## src/rtl/input_debounce_sync.sv

```systemverilog
// input_debounce_sync: per-bit synchroniser followed by a counter-based bounce filter.
// Define DEBOUNCE_EDGE_EN to build the registered rise/fall pulse outputs; otherwise they read 0.
module input_debounce_sync #(
  parameter int WIDTH       = 8,
  parameter int SYNC_STAGES = 2,
  parameter int THRESH      = 4,
  parameter int PRESCALE    = 1
) (
  input  logic             clk,
  input  logic             rst,
  input  logic             ena,
  input  logic [WIDTH-1:0] din,
  output logic [WIDTH-1:0] dout,
  output logic [WIDTH-1:0] rise,
  output logic [WIDTH-1:0] fall
);

  localparam int PW = (PRESCALE > 1) ? $clog2(PRESCALE) : 1;
  localparam int CW = (THRESH > 1) ? $clog2(THRESH) : 1;
  localparam logic [PW-1:0] PRE_LAST = PW'(PRESCALE - 1);
  localparam logic [CW-1:0] CNT_LAST = CW'(THRESH - 1);

  generate
    if ((SYNC_STAGES < 2) || (SYNC_STAGES > 4) || (THRESH < 1) || (THRESH > 255) ||
        (PRESCALE < 1) || (PRESCALE > 65535) || (WIDTH < 1)) begin : g_bad_param
      $error("input_debounce_sync: parameter out of legal range");
    end
  endgenerate

  logic [WIDTH-1:0]          r_sync [SYNC_STAGES];
  logic [WIDTH-1:0]          w_s;
  logic [PW-1:0]             r_pre;
  logic [PW-1:0]             w_pre_nxt;
  logic                      w_tick;
  logic [WIDTH-1:0][CW-1:0]  r_cnt;
  logic [WIDTH-1:0][CW-1:0]  w_cnt_nxt;
  logic [WIDTH-1:0]          r_dout;
  logic [WIDTH-1:0]          w_upd;
  logic [WIDTH-1:0]          w_dout_nxt;

  // Synchroniser chain runs regardless of ena so the filter always sees fresh samples.
  always_ff @(posedge clk or posedge rst) begin
    if (rst) begin
      for (int k = 0; k < SYNC_STAGES; k++) begin
        r_sync[k] <= '0;
      end
    end else begin
      r_sync[0] <= din;
      for (int k = 1; k < SYNC_STAGES; k++) begin
        r_sync[k] <= r_sync[k-1];
      end
    end
  end

  assign w_s = r_sync[SYNC_STAGES-1];

  // Free-running tick prescaler; wraps in the same cycle the tick fires.
  always_comb begin
    w_pre_nxt = r_pre;
    if (ena) begin
      if (r_pre == PRE_LAST) begin
        w_pre_nxt = '0;
      end else begin
        w_pre_nxt = r_pre + PW'(1);
      end
    end else begin
      w_pre_nxt = r_pre;
    end
  end

  assign w_tick = ena && (r_pre == PRE_LAST);

  always_ff @(posedge clk or posedge rst) begin
    if (rst) begin
      r_pre <= '0;
    end else begin
      r_pre <= w_pre_nxt;
    end
  end

  // Per-channel stability counters; agreement with dout discards any partial count.
  always_comb begin
    w_cnt_nxt = r_cnt;
    w_upd     = '0;
    for (int i = 0; i < WIDTH; i++) begin
      if (w_s[i] == r_dout[i]) begin
        w_cnt_nxt[i] = '0;
      end else if (w_tick && (r_cnt[i] == CNT_LAST)) begin
        w_cnt_nxt[i] = '0;
        w_upd[i]     = 1'b1;
      end else if (w_tick) begin
        w_cnt_nxt[i] = r_cnt[i] + CW'(1);
      end else begin
        w_cnt_nxt[i] = r_cnt[i];
      end
    end
  end

  assign w_dout_nxt = (r_dout & ~w_upd) | (w_s & w_upd);

  always_ff @(posedge clk or posedge rst) begin
    if (rst) begin
      r_cnt  <= '0;
      r_dout <= '0;
    end else begin
      r_cnt  <= w_cnt_nxt;
      r_dout <= w_dout_nxt;
    end
  end

  assign dout = r_dout;

`ifdef DEBOUNCE_EDGE_EN
  logic [WIDTH-1:0] r_rise;
  logic [WIDTH-1:0] r_fall;

  // Pulses land in the same cycle dout first shows its new value.
  always_ff @(posedge clk or posedge rst) begin
    if (rst) begin
      r_rise <= '0;
      r_fall <= '0;
    end else begin
      r_rise <= w_upd & w_s;
      r_fall <= w_upd & ~w_s;
    end
  end

  assign rise = r_rise;
  assign fall = r_fall;
`else
  assign rise = '0;
  assign fall = '0;
`endif

endmodule

```

## config.mk

```make
export PLATFORM = asap7
export DESIGN_NAME = input_debounce_sync
export DESIGN_NICKNAME = d
export VERILOG_FILES = /design/src/rtl/input_debounce_sync.sv
export SDC_FILE = /design/constraint.sdc
export NUM_CORES = 1
export LEC_CHECK = 0
export BUFFER_PORTS_ARGS = -buffer_cell BUFx3_ASAP7_75t_R
export CORE_UTILIZATION = 45
export CORNER = BC
export CTS_BUF_LIST = BUFx16f_ASAP7_75t_R
export DETAILED_ROUTE_END_ITERATION = 8
export GPL_ROUTABILITY_DRIVEN = 1
export GPL_TIMING_DRIVEN = 0
export PLACE_DENSITY = 0.69
export SYNTH_ARGS = -nofsm -noshare
export SYNTH_HDL_FRONTEND = slang
export SYNTH_SLANG_ARGS = --single-unit
```

## constraint.sdc

```tcl
# times in ps, capacitances in fF
create_clock -name clk -period 150 [get_ports clk]
set_input_delay 0 -clock clk [delete_from_list [all_inputs] [get_ports clk]]
set_output_delay 0 -clock clk [all_outputs]
set_load 1 [all_outputs]
```

==> flow_summary.yaml, run 1 <==
placed_design:
  finalWeightedCongestion: 0.522
  placed_cell_area_um2: 31.2
  port_buffers: 17
  post-place-cells: 284
  dp.final_hpwl_um: 257
clocking:
  clock_latency_ps: 32
  postCtsHoldBufs: 24
  cts_max_path_buffers: 2
  numClockSinks: 40
  h-tree-depth: 2
  clk_pin_slew_ps: 9
  cts_resized: 0
  cts_tree: "done"
  cts_setup_buffers: 0
  clockRootBuffer: "BUFx16f"
  numCtsBuffers: 5
route:
  drtAntennaViolNets: 0
  wirelength_um: 367
  first_pass_iters: 4
  m3_length_um: 192
  drc_errors: 0
  vias: 1530
  wl_m2_um: 121
  dr_wl_m4_um: 35
  viasPerCell: 4.84
  drtIter0Drc: 23
  wire_per_inst_um: 1.16
worst_hold_path:
  worstHoldEndpoint: "r_cnt[2]$_DFFE_PP0P_"
  hold_class: "input port to flop"
  whs_path_depth: 3
  hp-start: "ena"
sta:
  final_hold_viol_count: 0
  tightest_slew_ps: 238
  max_freq_ghz: 8.87
  final_max_slew_viol_count: 0
  post-route-min-period_ps: 113
  tns_ps: 0
  rsz0062_at_grt: "false"
  fin_skew_ps: 2.30
  setup_viol: 0
  fin_crit_sh_pct: 75.2
  slew_headroom_pct: 25.7
worst_setup_path:
  reg2reg_from: "dout[2]$_DFF_PP0_"
  crit_fanout: 3
  cp.required_ps: 167
  criticalPathCategory: "flop to flop"
  r2r_setup_slack_ps: 37
  crit_path_start_kind: "flop"
  reg2reg_depth: 2
  critical_path_arrival_ps: 130
  end_kind: "flop"
  r2r_end: "r_cnt[5]$_DFFE_PP0P_"
layout:
  nNetsFinal: 272
  fillers: 300
  final_cell_mix: "BUFx2, DFFASRHQNx1, TIEHIx1"
  drive_gt1_share_pct: 36.6
  regArea_um2: 15.2
  antennaDiodeCount: 0
  multi_input_area_um2: 7.29
  stdcell_area_um2: 34.7
  layoutNonFillerInstCount: 316
  area_growth_pct: 34.7
global_routing:
  use_m3_pct: 11.5
  track_usage_pct: 5.46
  grt_pass1_wl_um: 621
  grt_use_m4_pct: 3.45
  grt_overflow: 0
  grt_max_degree: 41
  m2_usage_pct: 9.45
  first_global_vias: 1595
  top_usage_layer: "M3"
die:
  io_pins: 35
  die_h_um: 9.57
  row_count: 27
  core_area_um2: 54.7
  die_w_um: 9.57
  die-area_um2: 91.5
  initial_core_util_pct: 47.1
power_and_ir_drop:
  combinationalPowerShare_pct: 30.8
  switching_share_pct: 28.6
  power.switching_w: 0.000458
  p_leak_nw: 17.3
  power_density_nw_per_um2: 46100
  p_clk_share_pct: 29.6
  p_seq_share_pct: 39.7
  power.internal_w: 0.00114
  ir_worst_vdd_mv: 11.0
synthesis:
  yosysUniqueCellTypes: 17
  ys_seq_elements: 40
  yosysSeqAreaShare_pct: 58.8
  avgSynthCellArea_um2: 0.162
  yosys_warnings: 1
  synthesis.instances: 159
  synth_area_um2: 25.8
run:
  cap_violations: 0
status:
  outcome: "complete, no violations"
==> worst max path at each step <==
stage	slack [ps]	startpoint	endpoint	depth (start not counted)
2_1_floorplan	41	dout[7]$_DFF_PP0_	r_cnt[15]$_DFFE_PP0P_	2
3_3_place_gp	39	dout[7]$_DFF_PP0_	r_cnt[15]$_DFFE_PP0P_	2
3_5_place_dp	38	dout[0]$_DFF_PP0_	r_cnt[1]$_DFFE_PP0P_	2
4_1_cts	38	dout[0]$_DFF_PP0_	r_cnt[1]$_DFFE_PP0P_	2
5_1_grt	34	r_cnt[14]$_DFFE_PP0P_	r_cnt[15]$_DFFE_PP0P_	3
6_report	37	dout[2]$_DFF_PP0_	r_cnt[5]$_DFFE_PP0P_	2
==> metrics by stage <==
step / worst slack, ps / total power [W] / hold slack (ps) / util, %
floorplan: 40.6 / 0.00102 / -9.97 / -
global placement: 38.5 / 0.00111 / 0.181 / 57.0
detailed placement: 38.1 / 0.00112 / 0.239 / 57.0
CTS: 37.5 / 0.00161 / 1.77 / 63.5
global route: 33.5 / 0.00165 / 0.995 / 63.5
finish: 37.3 / 0.00160 / 1.47 / 63.5
==> per-layer routing <==
layer | share of wire [%] | vias up
M6 | 0 | 0
M1 | - | 609
M3 | 52 | 76
M4 | 9.5 | 25
M5 | 4.6 | 0
M7 | 0 | -
M2 | 33 | 820
==> logic make-up after synthesis <==
kind of cell | Yosys count | share of synthesized area [%]
buffers and inverters | 53 | 12.6
DFF | 40 | 58.8
and+or+nand+nor | 32 | 11.8
AOI/OAI and AO/OA | 16 | 6.33
xor gates and xnor gates | 16 | 10.2
other | 2 | 0.339
==> worst max-delay path, stage by stage (launching register included) <==
cell and delay (ps):
DFFASRHQNx1 49, XOR2x2 30, AND3x2 19
==> synthesized netlist by cell type <==
cell type / n / share of area [%]
AND2x2: 8 / 2.7
AND3x2: 8 / 3.2
AND4x1: 8 / 3.2
AO21x1: 8 / 2.7
AOI21x1: 8 / 3.6
BUFx12f: 1 / 1.0
BUFx2: 16 / 4.5
BUFx6f: 2 / 1.1
DFFASRHQNx1: 40 / 59
INVx1: 33 / 5.6
INVx3: 1 / 0.28
OR3x1: 8 / 2.7
TIEHIx1: 1 / 0.17
TIELOx1: 1 / 0.17
XNOR2x1: 4 / 2.7
XNOR2x2: 4 / 2.5
XOR2x2: 8 / 5.0
==> sequential cells by signal, summed over array words and instances, names as in the netlist <==
name and cells:
w_s 8, dout 8, r_cnt 16, r_sync 8
==> power by group through the flow <==
stage	Sequential, W	Clock, W	Combinational [W]
4_1_cts	0.000636	0.000478	0.000493
6_report	0.000634	0.000473	0.000493
2_1_floorplan	0.000628	0	0.000394
3_5_place_dp	0.000643	0	0.000477
5_1_grt	0.000644	0.000490	0.000516
3_3_place_gp	0.000639	0	0.000472
==> cell type report <==
type | count | area share [%]
buffer | 19 | 4.95
clock buffer | 5 | 4.62
clock inverter | 3 | 0.504
inverter | 34 | 4.37
multi-input combinational | 64 | 21.0
sequential | 40 | 43.7
tap | 54 | 4.53
tie | 56 | 7.05
timing repair buffer | 41 | 9.32
(Power assumes the default switching activity.)
==> inputs of run 2 (changes only) <==
--- a/config.mk
+++ b/config.mk
@@ -5,6 +5,7 @@
 export SDC_FILE = /design/constraint.sdc
 export NUM_CORES = 1
 export LEC_CHECK = 0
+export ABC_AREA = 1
 export BUFFER_PORTS_ARGS = -buffer_cell BUFx3_ASAP7_75t_R
 export CORE_UTILIZATION = 45
 export CORNER = BC
@@ -12,7 +13,7 @@
 export DETAILED_ROUTE_END_ITERATION = 8
 export GPL_ROUTABILITY_DRIVEN = 1
 export GPL_TIMING_DRIVEN = 0
-export PLACE_DENSITY = 0.69
+export PLACE_DENSITY = 0.7
 export SYNTH_ARGS = -nofsm -noshare
 export SYNTH_HDL_FRONTEND = slang
 export SYNTH_SLANG_ARGS = --single-unit
==> constraint.sdc (replaced) <==
# times in ps, capacitances in fF
create_clock -name clk -period 100 [get_ports clk]
set_input_delay 0 -clock clk [delete_from_list [all_inputs] [get_ports clk]]
set_output_delay 0 -clock clk [all_outputs]
set_load 1 [all_outputs]
==> flow_summary.yaml, run 2 <==
status:
  outcome: "complete, but fails checks"
  violations: "setup timing"
power_and_ir_drop:
  ir_worst_vdd_mv: 15.7
  power_density_nw_per_um2: 65800
  p_leak_nw: 21.5
global_routing:
  track_usage_pct: 5.87
  grt_pass1_wl_um: 820
  first_global_vias: 1914
  grt_overflow: 0
  grt_max_degree: 41
route:
  wl_m2_um: 157
  m3_length_um: 256
  drtIter0Drc: 30
  drtAntennaViolNets: 0
  dr_wl_m4_um: 32
  top_layer_used: "M5"
  viasPerCell: 4.79
  wirelength_um: 465
  wire_per_inst_um: 1.22
  vias: 1831
  first_pass_iters: 3
  drc_errors: 0
layout:
  antennaDiodeCount: 0
  finalCoreUtilization_pct: 63.9
  final_common_cell: "BUFx3"
  fillers: 343
  nNetsFinal: 332
  stdcell_area_um2: 42.5
  final_cell_mix: "BUFx3, BUFx2, DFFASRHQNx1, TIEHIx1, INVx1"
  largest-register: "r_cnt"
  drive_gt1_share_pct: 39.8
  area_growth_pct: 37.7
  largest_register_ffs: 16
synthesis:
  synthesis.instances: 192
  synthTopCellsByArea: "DFFASRHQNx1, NOR3x1, INVx1"
  ys_seq_elements: 40
  yosysSeqAreaShare_pct: 49.1
  synthFlopType: "DFFASRHQNx1"
  yosysUniqueCellTypes: 18
  avgSynthCellArea_um2: 0.161
  yosysTopAreaCellShare_pct: 49.1
  yosys_warnings: 1
  synth_area_um2: 30.9
  async_reset_ff_share_pct: 100
  yosysMostFrequentCell: "INVx1"
  synthTopCellsByCount: "INVx1, DFFASRHQNx1, BUFx2, NAND2x1, NOR3x1"
  synth_top_cell_by_area: "DFFASRHQNx1"
sta:
  post-route-min-period_ps: 113
  fin_skew_ps: 2.74
  tightest_slew_ps: 247
  slew_headroom_pct: 22.9
  final_max_slew_viol_count: 0
  max_freq_ghz: 8.83
  final_hold_viol_count: 0
  rsz0062_at_grt: "true"
  setup_viol: 31
  setup_ws_ps: -13.3
  tns_ps: -141
  fin_crit_sh_pct: 113
clocking:
  numCtsBuffers: 5
  cts_max_path_buffers: 2
  cts_tree: "done"
  clockRootBuffer: "BUFx16f"
  numClockSinks: 40
  h-tree-depth: 2
  clock_latency_ps: 32
  clk_pin_slew_ps: 9
worst_setup_path:
  reg2reg_from: "r_cnt[13]$_DFFE_PP0P_"
  criticalPathCategory: "flop to flop"
  r2r_end: "dout[6]$_DFF_PP0_"
  critical_path_arrival_ps: 132
  end_kind: "flop"
  cp.required_ps: 119
  reg2reg_depth: 4
  crit_path_start_kind: "flop"
  crit_fanout: 3
  r2r_setup_slack_ps: -13
die:
  die-area_um2: 106
  io_pins: 35
  initial_core_util_pct: 46.4
  core_area_um2: 66.5
  die_w_um: 10.3
  row_count: 30
  die_h_um: 10.3
worst_hold_path:
  whs_path_depth: 4
  hp-start: "din[6]"
  hold_class: "input port to flop"
  worstHoldEndpoint: "r_sync[14]$_DFF_PP0_"
placed_design:
  port_buffers: 17
  placed_cell_area_um2: 36.5
  finalWeightedCongestion: 0.491
  dp.final_hpwl_um: 310
run:
  cap_violations: 0
## run 2: how the worst max path moves through the flow
stage	from	end	depth (start not counted)
2_1_floorplan	r_cnt[4]$_DFFE_PP0P_	dout[2]$_DFF_PP0_	4
3_3_place_gp	r_cnt[6]$_DFFE_PP0P_	dout[3]$_DFF_PP0_	4
3_5_place_dp	r_cnt[12]$_DFFE_PP0P_	dout[6]$_DFF_PP0_	4
4_1_cts	r_cnt[13]$_DFFE_PP0P_	dout[6]$_DFF_PP0_	4
5_1_grt	r_cnt[13]$_DFFE_PP0P_	dout[6]$_DFF_PP0_	4
6_report	r_cnt[13]$_DFFE_PP0P_	dout[6]$_DFF_PP0_	4
## run 2: layout make-up
| type | instances | area, µm² | share of cell area (%) |
|---|---|---|---|
| Sequential cell | 40 | 15.2 | 35.7 |
| Buffer | 20 | 1.98 | 4.67 |
| Timing Repair Buffer | 68 | 5.58 | 13.1 |
| Tie cell | 56 | 2.45 | 5.77 |
| Clock inverter | 3 | 0.146 | 0.343 |
| Multi-Input combinational cell | 88 | 11.8 | 27.8 |
| Tap cell | 60 | 1.75 | 4.12 |
| Clock buffer | 5 | 1.60 | 3.78 |
| Inverter | 42 | 1.98 | 4.67 |
## run 2: cell families (layout without fill, tap and decap cells)
| kind of cell | Yosys count | after routing | synth area share (%) |
|---|---|---|---|
| AO/OA/AOI/OAI | 8 | 8 | 3.02 |
| XOR/XNOR | 16 | 16 | 8.60 |
| buffers and inverters | 62 | 138 | 12.5 |
| flip-flops | 40 | 40 | 49.1 |
| other | 2 | 56 | 0.284 |
| AND/OR/NAND/NOR | 64 | 64 | 26.5 |
## run 2: metal layers
metal / vias up / track usage (%)
M7: - / 0
M1: 733 / -
M5: 0 / 2.38
M4: 24 / 2.21
M2: 1008 / 11.2
M3: 66 / 12.8
M6: 0 / 0
## run 2: metrics by stage
stage | power, W | setup slack, ps | cells | hold slack (ps)
global placement | 0.00180 | -19.8 | 323 | 0.189
CTS | 0.00276 | -14.2 | 377 | 2.25
floorplan | 0.00167 | -16.0 | 246 | -9.97
detailed placement | 0.00182 | -21.9 | 323 | 0.228
global route | 0.00289 | -16.1 | 382 | 1.31
finish | 0.00279 | -13.3 | 382 | 1.61
## run 2: repair_timing
item                                    4_1_cts  5_1_grt
gates resized for setup                       8        1
setup buffers                                21        5
gates cloned                                  0        0
endpoints found under the hold margin        10        0
hold buffers                                 25        0
pin swaps                                    29       10
endpoints found under the setup margin       31       32
## run 2: report_power, final
group	switching (W)	internal (W)
clock	0.000240	0.000462
combinational	0.000595	0.000623
sequential	0.000131	0.000741
total	0.000966	0.00183
## run 2: critical path, cell delays in order (launching register included)
cell         delay (ps)
DFFASRHQNx1          48
NOR2x1               22
NAND2x2              11
NAND2x1              10
NAND2x2               8
==> inputs of run 3 (changes only) <==
--- a/config.mk
+++ b/config.mk
@@ -14,6 +14,7 @@
 export GPL_ROUTABILITY_DRIVEN = 1
 export GPL_TIMING_DRIVEN = 0
 export PLACE_DENSITY = 0.7
+export RECOVER_POWER = 50
 export SYNTH_ARGS = -nofsm -noshare
 export SYNTH_HDL_FRONTEND = slang
 export SYNTH_SLANG_ARGS = --single-unit
==> flow_summary.yaml, run 3 (same netlist as run 2, synthesis figures left out) <==
status:
  outcome: "complete, but fails checks"
  violations: "setup timing"
route:
  drtAntennaViolNets: 0
  first_pass_iters: 3
  drtIter0Drc: 30
  vias: 1829
  drc_errors: 0
  wirelength_um: 466
  viasPerCell: 4.79
  wire_per_inst_um: 1.22
power_and_ir_drop:
  power_density_nw_per_um2: 65900
  p_leak_nw: 21.3
  ir_worst_vdd_mv: 15.7
  power_w: 0.00279
placed_design:
  dpl_worst_slack_ps: -21.9
  dp.final_hpwl_um: 310
  port_buffers: 17
  post-place-cells: 323
  finalWeightedCongestion: 0.491
worst_setup_path:
  path_delay_family: "simple AND/OR/NAND/NOR gates"
  end_kind: "flop"
  r2r_setup_slack_ps: -13
  reg2reg_from: "r_cnt[13]$_DFFE_PP0P_"
  critical_path_arrival_ps: 132
  slowest_delay_ps: 48
  cp.required_ps: 119
  crit_path_start_kind: "flop"
  crit_fanout: 3
  worst_path_most_repeated_cell: "NAND2x2"
  cpMaxStageDelayCell: "DFFASRHQNx1"
  criticalPathCategory: "flop to flop"
  crit_buf_inv: 0
  r2r_end: "dout[6]$_DFF_PP0_"
  path_cells: "NOR2x1 > NAND2x2 > NAND2x1 > NAND2x2"
  reg2reg_depth: 4
layout:
  antennaDiodeCount: 0
  largest-register: "r_cnt"
  layoutNonFillerInstCount: 382
  nNetsFinal: 332
  area_growth_pct: 37.2
  fillers: 349
  finalCoreUtilization_pct: 63.7
  largest_register_ffs: 16
  final_cell_mix: "BUFx2, DFFASRHQNx1, TIEHIx1"
  drive_gt1_share_pct: 39.8
  final_common_cell: "BUFx2"
die:
  die_w_um: 10.3
  die_h_um: 10.3
  die-area_um2: 106
  row_count: 30
  initial_core_util_pct: 46.4
  io_pins: 35
  core_area_um2: 66.5
run:
  cap_violations: 0
clocking:
  cts_tree: "done"
  cts_max_path_buffers: 2
  clock_latency_ps: 32
  clk_pin_slew_ps: 9
  numCtsBuffers: 5
  numClockSinks: 40
  h-tree-depth: 2
  clockRootBuffer: "BUFx16f"
sta:
  max_freq_ghz: 8.83
  whs_ps: 2.35
  rsz0062_at_grt: "true"
  final_hold_viol_count: 0
  fin_skew_ps: 2.74
  slew_headroom_pct: 22.9
  tightest_slew_ps: 247
  setup_ws_ps: -13.3
  post-route-min-period_ps: 113
  final_max_slew_viol_count: 0
  fin_crit_sh_pct: 113
  setup_viol: 31
worst_hold_path:
  hp-start: "din[6]"
  worstHoldEndpoint: "r_sync[14]$_DFF_PP0_"
  hold_class: "input port to flop"
  whs_path_depth: 4
global_routing:
  first_global_vias: 1914
  track_usage_pct: 5.87
  grt_pass1_wl_um: 820
  grt_max_degree: 41
  grt_overflow: 0
run 3: through the flow:
step,area [µm²],setup TNS (ps)
after CTS,42.0,-140
after global placement,36.5,-144
after global routing,42.3,-248
after detailed placement,36.5,-174
after floorplan,33.2,-102
final,42.3,-141
run 3: final cells by class:
| class | count | area, µm² | share of cell area, % |
|---|---|---|---|
| Sequential cell | 40 | 15.2 | 35.8 |
| Multi-Input combinational cell | 88 | 11.8 | 27.9 |
| Timing Repair Buffer | 68 | 5.45 | 12.9 |
| Tie cell | 56 | 2.45 | 5.79 |
| Buffer | 20 | 1.98 | 4.68 |
| Inverter | 42 | 1.98 | 4.68 |
| Tap cell | 60 | 1.75 | 4.13 |
| Clock buffer | 5 | 1.60 | 3.79 |
| Clock inverter | 3 | 0.146 | 0.344 |
run 3: per-layer routing:
layer	GRT usage [%]	wire [µm]	share of wire, %	vias up
M7	0	0	0	-
M6	0	0	0	0
M5	2.38	19	4.1	0
M4	2.21	32	6.9	24
M3	12.8	256	55	66
M2	11.2	158	34	1006
M1	-	-	-	733
run 3: power by group:
part	switching, W	internal, W	total [W]
clock network	0.000240	0.000462	0.000702
logic	0.000595	0.000620	0.00122
registers	0.000131	0.000741	0.000872
run 3: worst max-delay path by stage:
stage                                startpoint                end  slack (ps)  depth (start not counted)
after floorplan            r_cnt[4]$_DFFE_PP0P_  dout[2]$_DFF_PP0_         -16                          4
after CTS                 r_cnt[13]$_DFFE_PP0P_  dout[6]$_DFF_PP0_         -14                          4
after global placement     r_cnt[6]$_DFFE_PP0P_  dout[3]$_DFF_PP0_         -20                          4
after detailed placement  r_cnt[12]$_DFFE_PP0P_  dout[6]$_DFF_PP0_         -22                          4
after global routing      r_cnt[13]$_DFFE_PP0P_  dout[6]$_DFF_PP0_         -16                          4
final                     r_cnt[13]$_DFFE_PP0P_  dout[6]$_DFF_PP0_         -13                          4
run 3: what timing repair did:
action,4_1_cts,5_1_grt
gates resized for setup,8,1
pin swaps,29,10
hold endpoints to repair,10,0
hold buffers,25,0
setup buffers,21,5
setup endpoints to repair,31,32
run 3: worst register-to-register path, stage delays in order, from the launching register on:
cell and delay (ps):
DFFASRHQNx1 48, NOR2x1 22, NAND2x2 12, NAND2x1 10, NAND2x2 8
